--- src/rtl/fan_pwm_decoder.sv ---
// fan_pwm_decoder: measures period and high time of a fan PWM line in
// units of enabled samples (clk_en_i high), with saturation-based timeout.
// Optional build macro FAN_PWM_DECODER_GLITCH_FILTER_EN adds a 3-sample
// majority filter between the synchronizer and the edge detector.
`timescale 1ns/1ps
module fan_pwm_decoder #(
    parameter int COUNTER_BITWIDTH = 8
) (
    input  logic                      clk_i,
    input  logic                      rst_i,
    input  logic                      clk_en_i,
    input  logic                      PWM_pin_i,
    output logic [COUNTER_BITWIDTH:0] periodCounterValue_o,
    output logic [COUNTER_BITWIDTH:0] highCounterValue_o,
    output logic                      valid_o,
    output logic                      timeout_o
);

    localparam int W = COUNTER_BITWIDTH + 1;
    localparam logic [W-1:0] MAX = '1;
    localparam logic [W-1:0] ONE = W'(1);

    typedef enum logic [1:0] {IDLE, HIGH, LOW} state_t;

    state_t         state_q, state_d;
    logic [W-1:0]   cnt_q, cnt_d;
    logic [W-1:0]   high_cnt_q, high_cnt_d;
    logic [W-1:0]   period_d, high_d;
    logic           valid_d, timeout_d;
    logic [W-1:0]   nxt;
    logic           sync_p0, sync_p1;
    logic           smp, prev_smp;
    logic           rise, fall;

    // Counter increment that sticks at MAX instead of wrapping.
    function automatic logic [W-1:0] sat_inc(input logic [W-1:0] v);
        return (v == MAX) ? MAX : v + ONE;
    endfunction

    // ---- stage p0/p1: two-flop synchronizer, runs every clock ----
    // Bring the asynchronous PWM line into the clk_i domain.
    always_ff @(posedge clk_i or posedge rst_i) begin
        if (rst_i) begin
            sync_p0 <= 1'b0;
            sync_p1 <= 1'b0;
        end else begin
            sync_p0 <= PWM_pin_i;
            sync_p1 <= sync_p0;
        end
    end

`ifdef FAN_PWM_DECODER_GLITCH_FILTER_EN
    // ---- stage p2: majority filter history over enabled samples ----
    logic [2:0] filt_hist_p2;

    function automatic logic maj3(input logic [2:0] v);
        return (v[0] & v[1]) | (v[1] & v[2]) | (v[0] & v[2]);
    endfunction

    // Shift the synchronized level into the 3-sample history on enabled samples.
    always_ff @(posedge clk_i or posedge rst_i) begin
        if (rst_i) begin
            filt_hist_p2 <= 3'b000;
        end else if (clk_en_i) begin
            filt_hist_p2 <= {filt_hist_p2[1:0], sync_p1};
        end
    end

    assign smp = maj3(filt_hist_p2);
`else
    assign smp = sync_p1;
`endif

    // Remember the previous enabled sample for edge detection.
    always_ff @(posedge clk_i or posedge rst_i) begin
        if (rst_i) begin
            prev_smp <= 1'b0;
        end else if (clk_en_i) begin
            prev_smp <= smp;
        end
    end

    assign rise = clk_en_i &  smp & ~prev_smp;
    assign fall = clk_en_i & ~smp &  prev_smp;
    assign nxt  = sat_inc(cnt_q);

    // FSM state register.
    always_ff @(posedge clk_i or posedge rst_i) begin
        if (rst_i) begin
            state_q <= IDLE;
        end else begin
            state_q <= state_d;
        end
    end

    // Next-state, counter and measurement decisions for the current sample.
    always_comb begin
        state_d    = state_q;
        cnt_d      = cnt_q;
        high_cnt_d = high_cnt_q;
        period_d   = periodCounterValue_o;
        high_d     = highCounterValue_o;
        valid_d    = 1'b0;
        timeout_d  = timeout_o;
        if (clk_en_i) begin
            case (state_q)
                IDLE: begin
                    // No previous edge to measure from: only arm on a rising edge.
                    if (rise) begin
                        cnt_d   = ONE;
                        state_d = HIGH;
                    end
                end
                HIGH: begin
                    if (fall) begin
                        high_cnt_d = cnt_q;
                        cnt_d      = nxt;
                        state_d    = LOW;
                    end else if (nxt == MAX) begin
                        period_d  = MAX;
                        high_d    = MAX;
                        valid_d   = 1'b1;
                        timeout_d = 1'b1;
                        cnt_d     = '0;
                        state_d   = IDLE;
                    end else begin
                        cnt_d = nxt;
                    end
                end
                LOW: begin
                    if (rise) begin
                        period_d  = cnt_q;
                        high_d    = high_cnt_q;
                        valid_d   = 1'b1;
                        timeout_d = 1'b0;
                        cnt_d     = ONE;
                        state_d   = HIGH;
                    end else if (nxt == MAX) begin
                        period_d  = MAX;
                        high_d    = '0;
                        valid_d   = 1'b1;
                        timeout_d = 1'b1;
                        cnt_d     = '0;
                        state_d   = IDLE;
                    end else begin
                        cnt_d = nxt;
                    end
                end
                default: state_d = IDLE;
            endcase
        end
    end

    // Register counters and the published measurement; valid_o is a 1-cycle pulse.
    always_ff @(posedge clk_i or posedge rst_i) begin
        if (rst_i) begin
            cnt_q                <= '0;
            high_cnt_q           <= '0;
            periodCounterValue_o <= '0;
            highCounterValue_o   <= '0;
            valid_o              <= 1'b0;
            timeout_o            <= 1'b0;
        end else begin
            cnt_q                <= cnt_d;
            high_cnt_q           <= high_cnt_d;
            periodCounterValue_o <= period_d;
            highCounterValue_o   <= high_d;
            valid_o              <= valid_d;
            timeout_o            <= timeout_d;
        end
    end

endmodule

--- config.mk ---
export PLATFORM = ihp-sg13g2
export DESIGN_NAME = fan_pwm_decoder
export DESIGN_NICKNAME = d
export VERILOG_FILES = /design/src/rtl/fan_pwm_decoder.sv
export SDC_FILE = /design/constraint.sdc
export NUM_CORES = 1
export LEC_CHECK = 0
export BUFFER_PORTS_ARGS = -buffer_cell sg13g2_buf_2
export CAP_MARGIN = 15
export CORE_ASPECT_RATIO = 0.9
export CORE_MARGIN = 17
export CORE_UTILIZATION = 58
export CTS_CLUSTER_DIAMETER = 120
export CTS_CLUSTER_SIZE = 8
export DETAILED_ROUTE_END_ITERATION = 8
export HOLD_SLACK_MARGIN = 0.08
export PLACE_DENSITY = 0.87
export SYNTH_ARGS = -nofsm -noshare
export SYNTH_HDL_FRONTEND = slang
export SYNTH_SLANG_ARGS = --single-unit
--- constraint.sdc ---
create_clock -name clk_i -period 1.37 [get_ports clk_i]
set_input_delay 0.0685 -clock clk_i [delete_from_list [all_inputs] [get_ports clk_i]]
set_output_delay 0.0685 -clock clk_i [all_outputs]
set_load 0.1 [all_outputs]
--- ihp-sg13g2_excerpts/config.mk ---
# From ihp-sg13g2/config.mk (excerpt)
# The design's config.mk overrides what is set with ?=.
export DONT_USE_CELLS += \
sg13g2_lgcp_1 \
sg13g2_sighold \
sg13g2_slgcp_1 \
sg13g2_dfrbp_2
export IO_PLACER_V ?= Metal2
export IO_PLACER_H ?= Metal3
export CORE_MARGIN ?= 17.5
export PLACE_DENSITY ?= 0.65
export MIN_ROUTING_LAYER    ?= Metal2
export MAX_ROUTING_LAYER    ?= Metal5
--- ihp-sg13g2_excerpts/tech.lef ---
# From ihp-sg13g2/lef/sg13g2_tech.lef (excerpt)
LAYER Metal1
  TYPE ROUTING ;
  DIRECTION HORIZONTAL ;
  PITCH 0.42 ;
  WIDTH 0.16 ;
END Metal1
LAYER Metal2
  TYPE ROUTING ;
  DIRECTION VERTICAL ;
  PITCH 0.48 ;
  WIDTH 0.20 ;
END Metal2
LAYER Metal3
  TYPE ROUTING ;
  DIRECTION HORIZONTAL ;
  PITCH 0.42 ;
  WIDTH 0.20 ;
END Metal3
LAYER Metal4
  TYPE ROUTING ;
  DIRECTION VERTICAL ;
  PITCH 0.48 ;
  WIDTH 0.20 ;
END Metal4
LAYER Metal5
  TYPE ROUTING ;
  DIRECTION HORIZONTAL ;
  PITCH 0.42 ;
  WIDTH 0.20 ;
END Metal5
# From ihp-sg13g2/lef/sg13g2_stdcell.lef (excerpt)
SITE CoreSite
  CLASS CORE ;
  SIZE 0.48 BY 3.78 ;
END CoreSite
--- ihp-sg13g2_excerpts/setRC.tcl ---
# From ihp-sg13g2/setRC.tcl (excerpt)
# kohm/um and pF/um, for estimates until the routed wires are extracted.
set_layer_rc -layer Metal2 -resistance 2.53519E-03 -capacitance 1.69121E-04
set_layer_rc -layer Metal3 -resistance 1.54329E-03 -capacitance 1.82832E-04
set_layer_rc -layer Metal4 -resistance 6.31424E-04 -capacitance 1.66454E-04
set_layer_rc -layer Metal5 -resistance 6.84051E-04 -capacitance 8.57431E-05
set_wire_rc -signal -resistance 2.07259E-03 -capacitance 1.73072E-04
set_wire_rc -clock -resistance 2.48603E-03 -capacitance 1.44812E-04
--- ihp-sg13g2_excerpts/cells.lib ---
/* Excerpt of the cell library that the flow read, with its values unchanged. Cells: for some kinds
   of gate, the type with the most instances after synthesis of the first run. It also covers part
   of the worst setup path after layout of the first run. Delay tables are given for some arcs of
   that path. Where several tables fit an arc's edges, the slowest sets its delay; tables that set
   no delay on this path are left out. Further tables are examples, with their first few index
   points only. Other cells, attributes and tables are omitted. */
/* ihp-sg13g2/lib/sg13g2_stdcell_typ_1p20V_25C.lib */
library (sg13g2_stdcell_typ_1p20V_25C) {
  delay_model : table_lookup;
  capacitive_load_unit (1,pf);
  leakage_power_unit : "1pW";
  time_unit : "1ns";
  voltage_unit : "1V";
  nom_temperature : 25;
  nom_voltage : 1.2;
  operating_conditions (sg13g2_stdcell_typ_1p20V_25C) {
    process : 1;
    temperature : 25;
    voltage : 1.2;
  }
  power_lut_template (POWER_7x7ds1) {
    variable_1 : input_transition_time;
    variable_2 : total_output_net_capacitance;
  }
  lu_table_template (TIMING_DELAY_7x7ds1) {
    variable_1 : input_net_transition;
    variable_2 : total_output_net_capacitance;
  }
  power_lut_template (passive_POWER_7x1ds1) {
    variable_1 : input_transition_time;
  }
  cell (sg13g2_dfrbpq_1) {
    area : 48.9888;
    cell_leakage_power : 510.516;
    pin (Q) {
      direction : "output";
      function : "IQ";
    }
    pin (CLK) {
      direction : "input";
      capacitance : 0.00276968;
      internal_power () {
        rise_power (passive_POWER_7x1ds1) {
          index_1 ("0.0186, 0.0966, 0.174");
          values ( \
            "0.0110468, 0.0106605, 0.0106869" \
          );
        }
      }
    }
    pin (D) {
      direction : "input";
      capacitance : 0.00141962;
    }
    pin (RESET_B) {
      direction : "input";
      capacitance : 0.00508666;
    }
    ff (IQ,IQN) {
      clear : "RESET_B'";
      clocked_on : "CLK";
      next_state : "D";
    }
  }
  cell (sg13g2_nand2_1) {
    area : 7.2576;
    pin (Y) {
      direction : "output";
      function : "!(A*B)";
      timing () {
        related_pin : "B";
        timing_sense : negative_unate;
        timing_type : combinational;
        cell_fall (TIMING_DELAY_7x7ds1) {
          index_1 ("0.0186, 0.0966, 0.174, 0.3294, 0.6408, 1.263, 2.5074");
          index_2 ("0.001, 0.0234, 0.039, 0.0648, 0.108, 0.18, 0.3");
          values ( \
            "0.0350609, 0.128175, 0.191859, 0.297118, 0.473446, 0.766725, 1.25585", \
            "0.0596944, 0.16506, 0.229528, 0.335047, 0.5114, 0.805367, 1.2942", \
            "0.0739712, 0.196359, 0.264002, 0.370969, 0.547623, 0.84148, 1.33094", \
            "0.0923331, 0.247586, 0.323694, 0.43819, 0.618674, 0.913244, 1.40263", \
            "0.116725, 0.327295, 0.421046, 0.55329, 0.750662, 1.05624, 1.54838", \
            "0.151386, 0.445147, 0.56843, 0.735453, 0.970356, 1.31214, 1.83084", \
            "0.202186, 0.606791, 0.781096, 1.00635, 1.30755, 1.72415, 2.31785" \
          );
        }
      }
    }
    pin (A) {
      direction : "input";
      capacitance : 0.00288593;
    }
    pin (B) {
      direction : "input";
      capacitance : 0.00297812;
    }
  }
  cell (sg13g2_nor2_1) {
    area : 7.2576;
    cell_leakage_power : 82.9235;
    pin (Y) {
      direction : "output";
      function : "!(A+B)";
    }
    pin (A) {
      direction : "input";
      capacitance : 0.00304068;
    }
    pin (B) {
      direction : "input";
      capacitance : 0.00291906;
    }
  }
  cell (sg13g2_nor2b_1) {
    area : 9.072;
    pin (Y) {
      direction : "output";
      function : "!(A+!B_N)";
      timing () {
        related_pin : "B_N";
        timing_sense : positive_unate;
        timing_type : combinational;
        cell_rise (TIMING_DELAY_7x7ds1) {
          index_1 ("0.0186, 0.0966, 0.174, 0.3294, 0.6408, 1.263, 2.5074");
          index_2 ("0.001, 0.0234, 0.039, 0.0648, 0.108, 0.18, 0.3");
          values ( \
            "0.0718906, 0.203199, 0.292994, 0.441362, 0.689935, 1.10338, 1.79305", \
            "0.105429, 0.236985, 0.327056, 0.475574, 0.724119, 1.13847, 1.82787", \
            "0.126989, 0.258726, 0.348764, 0.49739, 0.746092, 1.15988, 1.85035", \
            "0.15766, 0.290193, 0.380441, 0.529099, 0.777586, 1.19165, 1.88131", \
            "0.199678, 0.335331, 0.425212, 0.574097, 0.822785, 1.23694, 1.92687", \
            "0.257633, 0.399417, 0.489182, 0.638048, 0.887326, 1.3009, 1.99071", \
            "0.33249, 0.488753, 0.578974, 0.728364, 0.977157, 1.39116, 2.08124" \
          );
        }
      }
    }
    pin (A) {
      direction : "input";
      capacitance : 0.00292348;
    }
    pin (B_N) {
      direction : "input";
      capacitance : 0.00226593;
    }
  }
  cell (sg13g2_o21ai_1) {
    area : 9.072;
    cell_leakage_power : 126.64;
    pin (Y) {
      direction : "output";
      function : "!((A1+A2)*B1)";
      timing () {
        related_pin : "B1";
        timing_sense : negative_unate;
        timing_type : combinational;
        when : "(!A1 * A2)";
        cell_rise (TIMING_DELAY_7x7ds1) {
          index_1 ("0.0186, 0.0966, 0.174, 0.3294, 0.6408, 1.263, 2.5074");
          index_2 ("0.001, 0.0234, 0.039, 0.0648, 0.108, 0.18, 0.3");
          values ( \
            "0.0262113, 0.103863, 0.156151, 0.242507, 0.386914, 0.627693, 1.0289", \
            "0.049992, 0.147256, 0.200681, 0.287231, 0.43188, 0.672791, 1.0747", \
            "0.0625123, 0.18345, 0.241251, 0.329751, 0.474512, 0.715363, 1.11694", \
            "0.0802571, 0.241576, 0.311932, 0.411152, 0.56194, 0.803997, 1.20556", \
            "0.103777, 0.328262, 0.421662, 0.547293, 0.722422, 0.979961, 1.38616", \
            "0.13537, 0.446501, 0.576663, 0.744918, 0.972709, 1.28196, 1.72688", \
            "0.176977, 0.604649, 0.788552, 1.02673, 1.33513, 1.7471, 2.29607" \
          );
        }
      }
      internal_power () {
        related_pin : "B1";
        rise_power (POWER_7x7ds1) {
          index_1 ("0.0186, 0.0966");
          index_2 ("0.001, 0.0234");
          values ( \
            "0.00172614, 0.00224959", \
            "0.00156982, 0.00200902" \
          );
        }
      }
    }
    pin (A1) {
      direction : "input";
      capacitance : 0.00337155;
    }
    pin (A2) {
      direction : "input";
      capacitance : 0.0033406;
    }
    pin (B1) {
      direction : "input";
      capacitance : 0.00320963;
    }
  }
}
== The excerpt's cells in the synthesized netlist of the first run ==
Instances and area
  dfrbpq_1: count 43, area 2106.5 um2
  o21ai_1: count 40, area 362.9 um2
  nor2_1: count 34, area 246.8 um2
  nand2_1: count 11, area 79.8 um2
  nor2b_1: count 3, area 27.2 um2
  types not in the excerpt (24): count 134, area 1317.2 um2
  total: count 265, area 4140.4 um2

== Worst setup path after layout of the first run, arc by arc ==
Extracted parasitics: loads include the wires, and delays are computed at the effective capacitance, not at the whole load.
Launch
  path kind: register to register
  clock arrival at the launching flip-flop: 0.2309 ns
Arcs
  dfrbpq_1: pins CLK->Q, edge in and out rise->rise, input wire delay 0.0000 ns, input transition 0.0419 ns, load capacitance 0.0213 pF, cell delay 0.2269 ns, output arrival 0.4578 ns
  nor2b_1: pins B_N->Y, edge in and out rise->rise, input wire delay 0.0001 ns, input transition 0.0937 ns, load capacitance 0.0226 pF, cell delay 0.2309 ns, output arrival 0.6888 ns
  and3_1: pins B->X, edge in and out rise->rise, input wire delay 0.0002 ns, input transition 0.2066 ns, load capacitance 0.0074 pF, cell delay 0.1822 ns, output arrival 0.8712 ns
  buf_1: pins A->X, edge in and out rise->rise, input wire delay 0.0000 ns, input transition 0.0506 ns, load capacitance 0.0323 pF, cell delay 0.1538 ns, output arrival 1.0251 ns
  buf_1: pins A->X, edge in and out rise->rise, input wire delay 0.0005 ns, input transition 0.1372 ns, load capacitance 0.0362 pF, cell delay 0.1959 ns, output arrival 1.2215 ns
  nand2_1: pins B->Y, edge in and out rise->fall, input wire delay 0.0004 ns, input transition 0.1531 ns, load capacitance 0.0050 pF, cell delay 0.0911 ns, output arrival 1.3131 ns
  o21ai_1: pins B1->Y, edge in and out fall->rise, input wire delay 0.0000 ns, input transition 0.0542 ns, load capacitance 0.0070 pF, cell delay 0.0602 ns, output arrival 1.3733 ns
End of the path
  arrival time: 1.3734 ns
  required time: 1.4627 ns
  setup slack: 0.0893 ns

==> results.json, run 1 <==
{
  "drtIter0Drc": 165,
  "synthTopCellsByArea": "dfrbpq_1 (51%), o21ai_1 (8.8%), a221oi_1 (6.3%)",
  "p_sw_frac": 0.4134,
  "yosysWarnings": 1,
  "ys_ff_latch": 43,
  "wire_per_inst_um": 23.35,
  "fmax_mhz": 780.8,
  "hpwl_um": 6012,
  "fill_cells": 311,
  "total_power_mw": 5.505,
  "grt_usage": 0.08106,
  "coreArea_mm2": 0.006677,
  "combPwrFrac": 0.439,
  "max-cap-violations": 0,
  "period_minus_slack_ns": 1.281,
  "wl_um": 7707,
  "fin_skew_ns": 0.004979,
  "clk_pin_slew_worst_paths_ns": 0.04,
  "drive_gt1_frac": 0.1182,
  "first_pass_iters": 4,
  "relSlewSlack": 0.8627,
  "clockBufferDepth": 2,
  "place_congestion": 0.4735,
  "postLayoutCellArea_mm2": 0.004712,
  "netlist.area_leader.share": 0.5088,
  "cpPeakStageDelay_ns": 0.23,
  "synth_cells": 265,
  "antenna_left": 0,
  "synth_area_mm2": 0.004140,
  "nWellTaps": 0,
  "setup_viol": 0,
  "drc": 0,
  "clock_latency_ns": 0.23,
  "status": "complete, no violations",
  "seqPwrFrac": 0.465,
  "worst_slew_pin_slew_ns": 0.3442,
  "whs_ns": 0.08973,
  "cp.required_ns": 1.46,
  "cts_root_buf": "buf_4",
  "cts_sinks": 43,
  "criticalPathCategory": "flip-flop to flip-flop",
  "cts_max_level": 3,
  "initial_core_util": 0.6201,
  "portBuffers": 23,
  "worst_setup_path_start_kind": "flip-flop",
  "syn_nets": 269,
  "grt_pass1_wl_um": 12710,
  "io_pins": 24,
  "hold_violations": 0,
  "die_h_um": 114.2,
  "dp.cells": 312,
  "worstPathArrival_ns": 1.37,
  "area_growth_syn_to_layout_pct": 13.80,
  "vdd_ir_drop_max_mv": 10.20,
  "cp_slowest_cell": "dfrbpq_1",
  "crit_path_end_kind": "flip-flop",
  "power_frac_clock": 0.096,
  "p_int_mw": 3.229,
  "leakage_nw": 147.5,
  "layout.cells.non_filler": 330,
  "critPathBufInv": 2,
  "num-nets-final": 331,
  "path_cells": "nor2b_1, and3_1, buf_1, buf_1, nand2_1, o21ai_1",
  "ys_seq_area_frac": 0.5088,
  "die_x_um": 123.1,
  "via_per_inst": 6.364,
  "grt_max_degree": 9,
  "hp-class": "input pin to async pin",
  "fin_setup_tns_ns": 0,
  "antenna_cells": 0,
  "num_rows": 20,
  "syn_area_per_cell_um2": 15.62,
  "timing.critical_path.max_delay_family": "simple AND/OR/NAND/NOR gates",
  "first_global_vias": 2110,
  "finish.utilization": 0.7057,
  "path_common_cell": "buf_1",
  "pre_cts_slack_ns": 0.05566,
  "cts_tree": "built",
  "power.density_mw_per_mm2": 1168,
  "finalCritPeriodShare": 0.9348,
  "crit_fanout": 8,
  "yosysTopAreaCell": "dfrbpq_1",
  "vias": 2100,
  "synth.distinct_cells": 29,
  "drv_fanout": 0,
  "slew_viol_final": 0,
  "power_switching_mw": 2.276,
  "cts_buffers": 9,
  "dpl-instance-area_mm2": 0.004502,
  "antenna_found_initial": 0,
  "die_area_mm2": 0.01405,
  "fin_ws_ns": 0.08932,
  "grt_overflow_total": 0
}
==> worst register-to-register path, delay by kind of cell (launching register included) <==
family                 cells  stage delay (ns)
AOI/OAI and AO/OA          1             0.06
buffers and inverters      2             0.35
DFF                        1             0.23
and+or+nand+nor            3             0.50
==> layout make-up <==
cell class	count	area, um^2	area share
Sequential cell	43	2107	0.4471
Multi-Input combinational cell	175	1722	0.3654
Timing Repair Buffer	68	562.5	0.1194
Inverter	30	163.3	0.03466
Clock buffer	9	130.6	0.02772
Clock inverter	5	27.22	0.005776
==> repair_timing <==
item                                    4_1_cts  5_1_grt
setup buffers                                 0        2
hold endpoints to repair                      1        1
endpoints found under the setup margin        0       13
hold buffers                                  1        1
gates resized for setup                       0        2
==> Yosys cell counts (all sizes together) <==
cell type  count
a21o           5
nand2b         4
mux2           1
nand2         11
dfrbpq        43
inv           30
buf           17
a21oi         13
o21ai         40
nand4         10
nor3           1
nor4           2
a221oi        18
and3           3
a22oi          2
and4           6
and2           9
nor2          34
or4            1
nand3          9
xnor2          1
or2            1
nand3b         1
nor2b          3
==> power groups by stage <==
stage	sequential [mW]	clock, mW	combinational (mW)
global route	2.60	0.590	2.61
CTS	2.56	0.543	2.39
detailed placement	2.58	0	2.38
floorplan	3.48	0	0.925
finish	2.56	0.528	2.42
global placement	2.54	0	2.33
==> cell families (layout without fill, tap and decap cells) <==
family | count (synthesis) | count (layout) | share of synthesized area
AOI/OAI and AO/OA | 78 | 78 | 0.2011
xor gates and xnor gates | 1 | 1 | 0.003506
buffers and inverters | 47 | 112 | 0.07537
DFF | 43 | 43 | 0.5088
muxes | 1 | 1 | 0.004382
and+or+nand+nor | 95 | 95 | 0.2068
==> sequential cells by signal, summed over array words and instances, names as in the netlist <==
register / count
cnt_q: 9
highCounterValue_o: 9
high_cnt_q: 9
periodCounterValue_o: 9
prev_smp: 1
smp: 1
state_q: 2
sync_p0: 1
timeout_o: 1
valid_o: 1
==> layout by cell type, fill, tap and decap left out, drive strengths merged, types with 6 or more instances in the layout <==
master / Yosys / final
dfrbpq: 43 / 43
and2: 9 / 9
and4: 6 / 6
nand4: 10 / 10
inv: 30 / 35
a221oi: 18 / 18
nand3: 9 / 9
buf: 17 / 75
a21oi: 13 / 13
o21ai: 40 / 40
nand2: 11 / 11
nor2: 34 / 34
==> path summary, 6_finish.rpt <==
path                            start                       to  slack, ns  cells past startpoint
setup / recovery           state_q[0]            high_cnt_q[7]       0.09                      6
max in group asynchronous       rst_i  periodCounterValue_o[3]       0.79                      4
min in group clk_i            sync_p0                      smp       0.21                      0
hold reg to reg               sync_p0                      smp       0.21                      0
setup reg to reg           state_q[0]            high_cnt_q[7]       0.09                      6
hold / removal                  rst_i    highCounterValue_o[0]       0.09                      2
==> routing by layer <==
metal / share of wire / global-route usage / wire (um)
Metal2: 0.52 / 0.2118 / 4030
Metal5: 0.00052 / 0 / 4
Metal3: 0.44 / 0.1249 / 3359
Metal4: 0.040 / 0.001407 / 312
Power figures use the tool's default switching activity.
==> inputs of run 2 (changes only) <==
--- a/config.mk
+++ b/config.mk
@@ -6,7 +6,6 @@
 export NUM_CORES = 1
 export LEC_CHECK = 0
 export BUFFER_PORTS_ARGS = -buffer_cell sg13g2_buf_2
-export CAP_MARGIN = 15
 export CORE_ASPECT_RATIO = 0.9
 export CORE_MARGIN = 17
 export CORE_UTILIZATION = 58
@@ -15,6 +14,7 @@
 export DETAILED_ROUTE_END_ITERATION = 8
 export HOLD_SLACK_MARGIN = 0.08
 export PLACE_DENSITY = 0.87
+export RECOVER_POWER = 25
 export SYNTH_ARGS = -nofsm -noshare
 export SYNTH_HDL_FRONTEND = slang
 export SYNTH_SLANG_ARGS = --single-unit
==> run 2 against run 1 <==
Net effect:
- first-iteration DRC count stayed put
- clock-buffer cell count unchanged
- cell area about the same
- clock skew barely moved
- sequential cell count unchanged
- fmax is essentially flat
- cell count is the same
- utilization hardly changed
- total power about the same
- critical path depth unchanged
- critical path type unchanged
- non-clock buffer count did not move
==> results.json, run 2 (synthesized netlist as in run 1, its figures left out) <==
{
  "status": "complete, no violations",
  "cts_buffers": 9,
  "final_cell_mix": "dfrbpq_1 (43), o21ai_1 (40), buf_1 (39)",
  "clock_latency_ns": 0.23,
  "grt_overflow_total": 0,
  "cts_root_buf": "buf_4",
  "cpPeakStageDelay_ns": 0.23,
  "area_growth_syn_to_layout_pct": 13.76,
  "clk_pin_slew_worst_paths_ns": 0.04,
  "antenna_left": 0,
  "grt_usage": 0.08106,
  "dpl-instance-area_mm2": 0.004502,
  "first_pass_iters": 4,
  "clockBufferDepth": 2,
  "leakage_nw": 147.4,
  "worst_setup_path_start_kind": "flip-flop",
  "cts_tree": "built",
  "cp.required_ns": 1.46,
  "initial_core_util": 0.6201,
  "setup_viol": 0,
  "antenna_found_initial": 0,
  "num-nets-final": 331,
  "drtIter0Drc": 165,
  "slew_viol_final": 0,
  "layout.cells.non_filler": 330,
  "num_rows": 20,
  "drive_gt1_frac": 0.1152,
  "coreArea_mm2": 0.006677,
  "worstPathArrival_ns": 1.37,
  "path_common_cell": "buf_1",
  "fmax_mhz": 780.8,
  "portBuffers": 23,
  "antenna_cells": 0,
  "hp-class": "input pin to async pin",
  "fin_skew_ns": 0.004980,
  "cts_max_level": 3,
  "die_h_um": 114.2,
  "dp.cells": 312,
  "period_minus_slack_ns": 1.281,
  "die_x_um": 123.1,
  "wire_per_inst_um": 23.35,
  "grt_max_degree": 9,
  "criticalPathCategory": "flip-flop to flip-flop",
  "drv_fanout": 0,
  "relSlewSlack": 0.8627,
  "io_pins": 24,
  "crit_fanout": 8,
  "vias": 2102,
  "finalCritPeriodShare": 0.9348,
  "grt_pass1_wl_um": 12710,
  "via_per_inst": 6.370,
  "first_global_vias": 2110,
  "hpwl_um": 6012,
  "final_common_cell": "dfrbpq_1",
  "postLayoutCellArea_mm2": 0.004710,
  "fill_cells": 312,
  "cts_sinks": 43,
  "worst_slew_pin_slew_ns": 0.3442,
  "timing.critical_path.max_delay_family": "simple AND/OR/NAND/NOR gates",
  "cp_slowest_cell": "dfrbpq_1",
  "crit_path_end_kind": "flip-flop",
  "power.density_mw_per_mm2": 1169,
  "vdd_ir_drop_max_mv": 10.20,
  "drc": 0,
  "path_cells": "nor2b_1, and3_1, buf_1, buf_1, nand2_1, o21ai_1",
  "hold_violations": 0,
  "max-cap-violations": 0,
  "die_area_mm2": 0.01405,
  "wl_um": 7705,
  "place_congestion": 0.4735,
  "nWellTaps": 0,
  "fin_setup_tns_ns": 0,
  "critPathBufInv": 2
}
==> run 2: cell count changes in the layout (fill, tap and decap cells not counted) <==
| cell | delta |
|---|---|
| buf_1 | +1 |
| buf_2 | -1 |
==> run 2: layout make-up <==
class	instances	area [um^2]	area share
Multi-Input combinational cell	175	1722	0.3656
Clock inverter	5	27.22	0.005778
Timing Repair Buffer	68	560.7	0.1190
Inverter	30	163.3	0.03467
Sequential cell	43	2107	0.4472
Clock buffer	9	130.6	0.02774
==> run 2: report_power, final <==
part           total, mW  switching (mW)  internal (mW)
Combinational       2.42            1.81          0.609
Clock              0.528           0.276          0.252
Sequential          2.56           0.191           2.37
Total               5.50            2.28           3.23
==> run 2: final timing paths <==
path | startpoint | to | slack, ns | cells after the start
max in group asynchronous | rst_i | periodCounterValue_o[3] | 0.70 | 4
max | state_q[0] | high_cnt_q[7] | 0.09 | 6
min | rst_i | highCounterValue_o[0] | 0.09 | 2
max reg2reg | state_q[0] | high_cnt_q[7] | 0.09 | 6
min in group clk_i | sync_p0 | smp | 0.21 | 0
min reg2reg | sync_p0 | smp | 0.21 | 0
==> run 2: timing repair <==
item                                    CTS  global route
resized for setup                         0             2
endpoints found under the hold margin     1             1
setup buffers                             0             2
hold buffers                              1             1
endpoints found under the setup margin    0            13
==> run 2: stage by stage <==
step	hold slack [ns]	power (mW)	setup WS (ns)	util
2_1_floorplan	0.1007	4.402	0.1349	-
3_3_place_gp	0.1602	4.875	0.1394	0.6742
4_1_cts	0.08327	5.496	0.03777	0.7003
5_1_grt	0.08014	5.796	-0.0008635	0.7054
6_report	0.08867	5.505	0.08928	0.7054
3_5_place_dp	0.1595	4.959	0.05566	0.6742
==> run 2: metal layers <==
| metal | track usage | vias up | routed length, um |
|---|---|---|---|
| Metal5 | 0 | - | 4 |
| Metal3 | 0.1249 | 65 | 3359 |
| Metal2 | 0.2118 | 934 | 4028 |
| Metal4 | 0.001407 | 2 | 312 |
| Metal1 | - | 1101 | - |
